$ cat src/rtl/unidad_control.sv
// unidad_control: multi-cycle fetch/decode/execute controller for the 8-bit micro.
// It sequences FETCH -> DECODE -> (EXEC) -> WRITE / MEM / HALT. It drives the
// register-file write-data selector, the PC, the data-memory handshake and the ALU opcode.
module unidad_control #(
  parameter int unsigned MEM_TIMEOUT = 15,
  parameter logic [7:0]  RESET_PC    = 8'h00
) (
  input  logic        clk,
  input  logic        reset,
  input  logic [15:0] Instruccion,
  input  logic [7:0]  Resultado,
  input  logic        MemRdy,
  output logic [7:0]  PC,
  output logic [2:0]  SEL,
  output logic [2:0]  NUM,
  output logic [7:0]  Direccion,
  output logic [2:0]  AddrX,
  output logic [2:0]  AddrY,
  output logic [2:0]  ALU_OP,
  output logic        RegWr,
  output logic        MemRd,
  output logic        MemWr,
  output logic        Zero,
  output logic        Halted,
  output logic        BusErr,
  output logic        Illegal
);

  typedef enum logic [2:0] {
    S_FETCH  = 3'd0,
    S_DECODE = 3'd1,
    S_EXEC   = 3'd2,
    S_WRITE  = 3'd3,
    S_MEM    = 3'd4,
    S_HALT   = 3'd5
  } state_t;

  localparam logic [3:0] OP_NOP   = 4'h0;
  localparam logic [3:0] OP_LOAD  = 4'h1;
  localparam logic [3:0] OP_LDA   = 4'h2;
  localparam logic [3:0] OP_LDN   = 4'h3;
  localparam logic [3:0] OP_MOV   = 4'h4;
  localparam logic [3:0] OP_ALU   = 4'h5;
  localparam logic [3:0] OP_STORE = 4'h6;
  localparam logic [3:0] OP_JMP   = 4'h7;
  localparam logic [3:0] OP_JZ    = 4'h8;
  localparam logic [3:0] OP_HALT  = 4'hF;

  localparam logic [7:0] TIMEOUT_C = 8'(MEM_TIMEOUT);

  // Write-data selector code used by the register-writing opcodes in WRITE.
  function automatic logic [2:0] sel_for_op(input logic [3:0] op);
    case (op)
      OP_LDA:  sel_for_op = 3'd1;
      OP_LDN:  sel_for_op = 3'd2;
      OP_MOV:  sel_for_op = 3'd3;
      OP_ALU:  sel_for_op = 3'd4;
      default: sel_for_op = 3'd0;
    endcase
  endfunction

  state_t      state_r, state_s;
  logic [7:0]  pc_r, pc_s;
  logic [15:0] ir_r, ir_s;
  logic [7:0]  wait_cnt_r, wait_cnt_s;
  logic        zero_r, zero_s;
  logic        buserr_r, buserr_s;
  logic        illegal_r, illegal_s;
  logic        regwr_wr_r, memrd_r, memwr_r, halted_r;
  logic [2:0]  sel_r, alu_op_r;
  logic [3:0]  opcode_s;

  assign opcode_s  = ir_r[15:12];
  assign NUM       = ir_r[2:0];
  assign Direccion = ir_r[7:0];
  assign AddrX     = ir_r[11:9];
  assign AddrY     = ir_r[5:3];

  assign PC      = pc_r;
  assign Zero    = zero_r;
  assign BusErr  = buserr_r;
  assign Illegal = illegal_r;
  assign Halted  = halted_r;
  assign SEL     = sel_r;
  assign ALU_OP  = alu_op_r;
  assign MemRd   = memrd_r;
  assign MemWr   = memwr_r;
  // A LOAD writes the register file in the very cycle the memory acknowledges.
  assign RegWr   = regwr_wr_r | (memrd_r & MemRdy);

  // Next-state and datapath-register update rules for every controller state.
  always_comb begin
    state_s    = state_r;
    pc_s       = pc_r;
    ir_s       = ir_r;
    wait_cnt_s = wait_cnt_r;
    zero_s     = zero_r;
    buserr_s   = buserr_r;
    illegal_s  = illegal_r;
    case (state_r)
      S_FETCH: begin
        ir_s    = Instruccion;
        pc_s    = pc_r + 8'd1;
        state_s = S_DECODE;
      end
      S_DECODE: begin
        case (opcode_s)
          OP_NOP:                   state_s = S_FETCH;
          OP_LDA, OP_LDN, OP_MOV:   state_s = S_WRITE;
          OP_ALU:                   state_s = S_EXEC;
          OP_LOAD, OP_STORE: begin
            wait_cnt_s = 8'd0;
            state_s    = S_MEM;
          end
          OP_JMP: begin
            pc_s    = ir_r[7:0];
            state_s = S_FETCH;
          end
          OP_JZ: begin
            if (zero_r) begin
              pc_s = ir_r[7:0];
            end else begin
              pc_s = pc_r;
            end
            state_s = S_FETCH;
          end
          OP_HALT:                  state_s = S_HALT;
          default: begin
            // Undefined opcodes behave as NOP but leave a sticky trace.
            illegal_s = 1'b1;
            state_s   = S_FETCH;
          end
        endcase
      end
      S_EXEC: begin
        state_s = S_WRITE;
      end
      S_WRITE: begin
        if (opcode_s == OP_ALU) begin
          zero_s = (Resultado == 8'd0);
        end else begin
          zero_s = zero_r;
        end
        state_s = S_FETCH;
      end
      S_MEM: begin
        if (MemRdy) begin
          state_s = S_FETCH;
        end else begin
          wait_cnt_s = wait_cnt_r + 8'd1;
          if (wait_cnt_s == TIMEOUT_C) begin
            buserr_s = 1'b1;
            state_s  = S_FETCH;
          end else begin
            state_s  = S_MEM;
          end
        end
      end
      S_HALT: begin
        state_s = S_HALT;
      end
      default: begin
        state_s = S_FETCH;
      end
    endcase
  end

  // State, PC, IR, wait counter and sticky flag registers.
  always_ff @(posedge clk) begin
    if (reset) begin
      state_r    <= S_FETCH;
      pc_r       <= RESET_PC;
      ir_r       <= 16'h0000;
      wait_cnt_r <= 8'd0;
      zero_r     <= 1'b0;
      buserr_r   <= 1'b0;
      illegal_r  <= 1'b0;
    end else begin
      state_r    <= state_s;
      pc_r       <= pc_s;
      ir_r       <= ir_s;
      wait_cnt_r <= wait_cnt_s;
      zero_r     <= zero_s;
      buserr_r   <= buserr_s;
      illegal_r  <= illegal_s;
    end
  end

  // Strobes and selects are registered from the next state so they are glitch-free
  // and drop at the same edge that leaves MEM or applies reset.
  always_ff @(posedge clk) begin
    if (reset) begin
      regwr_wr_r <= 1'b0;
      memrd_r    <= 1'b0;
      memwr_r    <= 1'b0;
      halted_r   <= 1'b0;
      sel_r      <= 3'd0;
      alu_op_r   <= 3'd0;
    end else begin
      regwr_wr_r <= (state_s == S_WRITE);
      memrd_r    <= (state_s == S_MEM) && (opcode_s == OP_LOAD);
      memwr_r    <= (state_s == S_MEM) && (opcode_s == OP_STORE);
      halted_r   <= (state_s == S_HALT);
      sel_r      <= (state_s == S_WRITE) ? sel_for_op(opcode_s) : 3'd0;
      alu_op_r   <= ((state_s == S_EXEC) || (state_s == S_WRITE)) && (opcode_s == OP_ALU)
                    ? ir_r[2:0] : 3'd0;
    end
  end

endmodule

$ cat config.mk
export PLATFORM = asap7
export DESIGN_NAME = unidad_control
export DESIGN_NICKNAME = d
export VERILOG_FILES = /design/src/rtl/unidad_control.sv
export SDC_FILE = /design/constraint.sdc
export NUM_CORES = 1
export LEC_CHECK = 0
export ABC_AREA = 1
export BUFFER_PORTS_ARGS = -buffer_cell BUFx2_ASAP7_75t_R
export CAP_MARGIN = 20
export CELL_PAD_IN_SITES_DETAIL_PLACEMENT = 1
export CELL_PAD_IN_SITES_GLOBAL_PLACEMENT = 2
export CORE_MARGIN = 2
export CORE_UTILIZATION = 35
export CORNER = WC
export CTS_CLUSTER_SIZE = 25
export DETAILED_ROUTE_END_ITERATION = 16
export MAX_ROUTING_LAYER = M5
export PLACE_DENSITY_LB_ADDON = 0.08
export SKIP_CTS_REPAIR_TIMING = 1
export SLEW_MARGIN = 25
export SYNTH_ARGS = -nofsm -noshare
export SYNTH_HDL_FRONTEND = slang
export SYNTH_SLANG_ARGS = --single-unit
$ cat constraint.sdc
# times in ps, capacitances in fF
create_clock -name clk -period 440 [get_ports clk]
set_input_delay 88 -clock clk [delete_from_list [all_inputs] [get_ports clk]]
set_output_delay 88 -clock clk [all_outputs]
set_load 2 [all_outputs]
Word-level counts from Yosys, hierarchy flattened --
Index checks and enable logic that the tools add are counted.
Cells by class: add/subtract/negate cells 2, eq/ne operators 23, multiplexer cells 11, bitwise gates (word level) 6, reduce and logical (&&, ||, !) cells 19
Operator list (count):
- one-hot mux 8 bit (2 select lines) | 3
- two-way mux 8 bit | 3
- one-hot mux 3 bit (4 select lines) | 2
- adder 8 x 1 -> 8 bit (second input constant) | 2
- == test 4 x 3 -> 1 bit (second input constant) | 4
- one-hot mux 3 bit (5 select lines) | 1
- == test 3 x 2 -> 1 bit (second input constant) | 4
- == test 3 bit (second input constant) | 4
- OR reduction 10 bit | 1
- AND reduction 3 bit | 3
- == test 4 x 2 -> 1 bit (second input constant) | 2
- == test 4 bit (second input constant) | 2
- == test 8 x 4 -> 1 bit (second input constant) | 1
- logical NOT 8 bit | 1
- two-way mux 3 bit | 2
- OR reduction 2 bit | 3
- == test 4 x 1 -> 1 bit (second input constant) | 1
- logical NOT 4 bit | 1
- inverter 1 bit | 4
- AND reduction 2 bit | 2
- nonzero test 2 bit | 2
- == test 3 x 1 -> 1 bit (second input constant) | 1
- logical AND 1 bit | 3
- logical NOT 3 bit | 1
- 8 further kinds | 8
Word-level totals: register bits 48, bits of input ports 27, output and inout bits 38, word-level logic and storage cells 74

Longest topological paths before layout --
depth in word-level cells 10, gate-level depth with buffers 9, gate-level depth less buffers 9

Worst setup path before layout --
OpenSTA, ideal clock, no wires.
kind register to register, from register ir_r[15], to register pc_r[7] (netlist: PC[7]), setup time 29.8 ps, data arrival time 353.7 ps, data required time 410.2 ps, setup slack 56.5 ps, stages on the path, launching flop included 8, buffers on the path 0, clock period less this slack 383.5 ps, path through DFFHQNx1 > INVx3 > AND4x1 > NAND2x1 > AOI21x1 > OAI21x1 > AND2x4 > NOR2x2
Between the ends: longest elaborated chain between the ends 3, elaborated cells on any way between the ends 7, classes of those cells 4 x eq/ne; 2 x mux; 1 x reduce/logical
Ends and longest elaborated chain:
- start: declaration | line 64 | logic [15:0] ir_r, ir_s;
- start signal: assignment | line 181 | ir_r <= ir_s;
- == test 4 bit or == test 4 x 3 -> 1 bit (tied branches) | line 107 | case (opcode_s)
- one-hot mux 8 bit (2 select lines), or another cell as far along | line 107
- one-hot mux 8 bit (2 select lines) or AND reduction 3 bit (tied branches)
- end signal: assignment | line 180 | pc_r <= pc_s;
- end: declaration | line 63 | logic [7:0] pc_r, pc_s;
Several ways; a longest one is shown, not always the timed one. A chain may end at the register's enable or synchronous reset.

Final worst setup path --
from register state_r[0], to register pc_r[2] (netlist: PC[2])
Between the ends: longest elaborated chain between the ends 3, elaborated cells on any way between the ends 7, classes of those cells 3 x eq/ne; 1 x mux; 3 x reduce/logical
Ends and longest elaborated chain:
- start: declaration | line 62 | state_t state_r, state_s;
- start signal: assignment | line 179 | state_r <= state_s;
- == test 3 x 1 -> 1 bit or logical NOT 3 bit (tied branches) | line 100 | case (state_r)
- inequality test 3 x 2 -> 1 bit (no source line), or another cell as far along
- AND reduction 3 bit (no source line)
Several ways; a longest one is shown, not always the timed one.

==> results.cfg <==
[cells_and_area]
nNetsFinal = 404
areaGrowthSynthToFinish_pct = 13.3
layout_commonest_cell = BUFx2
fillCellCount = 745
drive_gt1_share_pct = 36.0
final_cell_mix = 70 x BUFx2, 51 x INVx1, 47 x DFFHQNx1, 31 x NAND2x1
diodes = 0

[setup_path]
path_class = flip-flop to flip-flop
critical_path.max_fanout = 12
worstSetupEndpointType = flip-flop
critPathLaunchType = flip-flop
r2r_slack_ps = 38
reg2reg_depth = 8
cp.arrival_ps = 466
critical_path_required_ps = 505
r2r-end = PC[2]$_SDFFE_PP0P_
r2r-start = state_r[0]$_SDFF_PP0_

[synthesis]
synth_area_um2 = 40.1
synth.distinct_cells = 30
synth_fa_ha_area_share_pct = 0
synth_comb_area_leader = simple AND/OR/NAND/NOR gates
synth-simple-area-share_pct = 29.9
postSynthCellCount = 339
syn_nets = 366
synth_compound_area_share_pct = 19.5
avgSynthCellArea_um2 = 0.118
ys_async_sr_fraction_pct = 0
ys_ff_latch = 47
synth_seq_area_share_pct = 34.2
yosys_warnings = 1
synthFlopType = DFFHQNx1
synth_xor_area_share_pct = 2.00

[pwr]
p_sw_share_pct = 34.2
p_switching_uw = 95.0
powerDensity_mw_per_mm2 = 6120
p_clk_share_pct = 20.0
seqPwrFrac_pct = 45.4
p_int_uw = 182
max-vdd-ir-drop_mv = 2.43
pwr-share-comb_pct = 34.6
power_leakage_uw = 0.537

[floorplan]
die_y_um = 14.7
core_um2 = 112
rows = 39
start_util_pct = 35.8
die_area_um2 = 216
die_x_um = 14.7
ios = 65

[clock_tree]
clockBufferDepth = 2
path_clk_slew_ps = 37
clockRootBuffer = BUFx4
h-tree-depth = 2
clock_latency_ps = 85
cts_sinks = 47
numCtsBuffers = 5
tritoncts = built

[route]
postRouteAntennaNets = 0
vias_per_cell = 5.74
drtIter0Drc = 35
drcViolationCount = 0
drtPass1Iterations = 2
wl_um = 820
wire_per_inst_um = 1.80
vias = 2619

[placed_design]
dp_hpwl_um = 667
routabilityCongestion = 0.541
io_buffers = 63
pre_cts_slack_ps = 38.5

[timing]
skew_ps = 5.85
worst_slack_ps = 38.1
fin_tns_setup_ps = 0
tightest_slew_ps = 164
max_freq_mhz = 2490
relSlewSlack_pct = 48.9
finalSetupViolations = 0
post-route-min-period_ps = 402
period_share_pct = 91.3
rsz0062_at_grt = no
timing.final.max_slew_violations = 0
hold_viol_final = 0

[global_route]
grt_max_degree = 20
grt_pass1_vias = 2766
grt_pass1_wl_mm = 1.35
grt_overflow_total = 0
grt_use_total_pct = 6.38

[flow_run]
cap_viol_max_count = 0

[worst_hold_path]
min_from = Resultado[6]
min_path_type = input pin to flip-flop
min_delay_path_depth = 4
holdPathEnd = Zero$_SDFFE_PP0P_

[status]
status = finished clean
how the worst max path moves through the flow:
stage / from / to / slack (ps) / depth (start not counted)
CTS: state_r[0]$_SDFF_PP0_ / PC[2]$_SDFFE_PP0P_ / 37 / 8
floorplan: ir_r[15]$_SDFFE_PP0P_ / PC[7]$_SDFFE_PP0P_ / 56 / 7
global placement: state_r[0]$_SDFF_PP0_ / PC[2]$_SDFFE_PP0P_ / 42 / 8
detailed placement: state_r[0]$_SDFF_PP0_ / PC[2]$_SDFFE_PP0P_ / 39 / 8
finish: state_r[0]$_SDFF_PP0_ / PC[2]$_SDFFE_PP0P_ / 38 / 8
global route: state_r[0]$_SDFF_PP0_ / PC[2]$_SDFFE_PP0P_ / 21 / 8
logic make-up after synthesis:
| logic type | count (synthesis) |
|---|---|
| AND/OR/NAND/NOR | 117 |
| buffers and inverters | 99 |
| AO/OA/AOI/OAI | 71 |
| flip-flops | 47 |
| XOR/XNOR | 5 |
final cells by class:
type / instances / area, µm² / share of cell area [%]
inverters: 59 / 2.77 / 6.10
multi-input cells: 193 / 20.6 / 45.4
repair buffers: 71 / 5.26 / 11.6
well taps: 78 / 2.27 / 5.00
clock buffers: 8 / 0.816 / 1.80
flip-flops and latches: 47 / 13.7 / 30.2
cells in the mapped netlist (2+ instances only):
library cell	count	share of area, %
AND3x1	8	1.7
DFFHQNx1	47	34
NOR2x2	5	1.8
BUFx2	38	6.9
INVx2	4	0.58
NAND2x1	31	6.8
OAI21x1	13	3.8
AOI21x1	21	6.1
OR4x1	3	0.76
NAND2x2	4	1.5
NOR2x1	18	3.9
NOR3x1	4	1.6
OR3x1	21	4.6
XOR2x2	5	2.0
AND4x1	2	0.51
INVx3	3	0.55
OA211x2	15	4.4
NAND3x1	7	2.8
AO21x1	15	3.3
AND2x2	7	1.5
AND2x4	4	1.5
INVx1	51	5.6
OA21x2	6	1.5
sequential cells by signal, summed over array words and instances, names as in the netlist, 3 cells and up:
name and flops:
ALU_OP 3, wait_cnt_r 8, ir_r 15, PC 8, state_r 3, SEL 3
routing by layer:
layer | GRT usage [%] | wire length, µm | share of wire (%)
M7 | - | 0 | 0
M6 | - | 0 | 0
M5 | 2.06 | 43 | 5.2
M4 | 3.61 | 101 | 12
M3 | 8.70 | 348 | 42
M2 | 9.87 | 326 | 40
worst max-delay path, cell delays in order (launching register included):
cell and delay (ps):
DFFHQNx1 107, INVx3 31, AND3x4 66, OAI21x1 35
INVx2 17, AOI21x1 20, BUFx2 44, AO21x1 40
AOI21x1 19
power groups by stage:
stage                     Sequential, µW  Combinational [µW]  Clock [µW]
after floorplan                      130                86.5           0
after CTS                            126                98.4        58.3
after detailed placement             130                98.1           0
final                                126                96.3        55.5
after global routing                 127                 103        60.8
after global placement               130                98.0           0
through the flow:
stage | area (µm²) | util [%] | std cells | power (µW) | hold slack [ps]
5_1_grt | 45.4 | 40.6 | 456 | 291 | 53.2
2_1_floorplan | 40.1 | - | 339 | 216 | 75.6
4_1_cts | 45.4 | 40.6 | 456 | 283 | 50.1
3_3_place_gp | 44.6 | 39.8 | 448 | 228 | 78.6
3_5_place_dp | 44.6 | 39.8 | 448 | 228 | 79.3
6_report | 45.4 | 40.6 | 456 | 278 | 53.6
No activity file was read; power rests on OpenSTA's default activity.
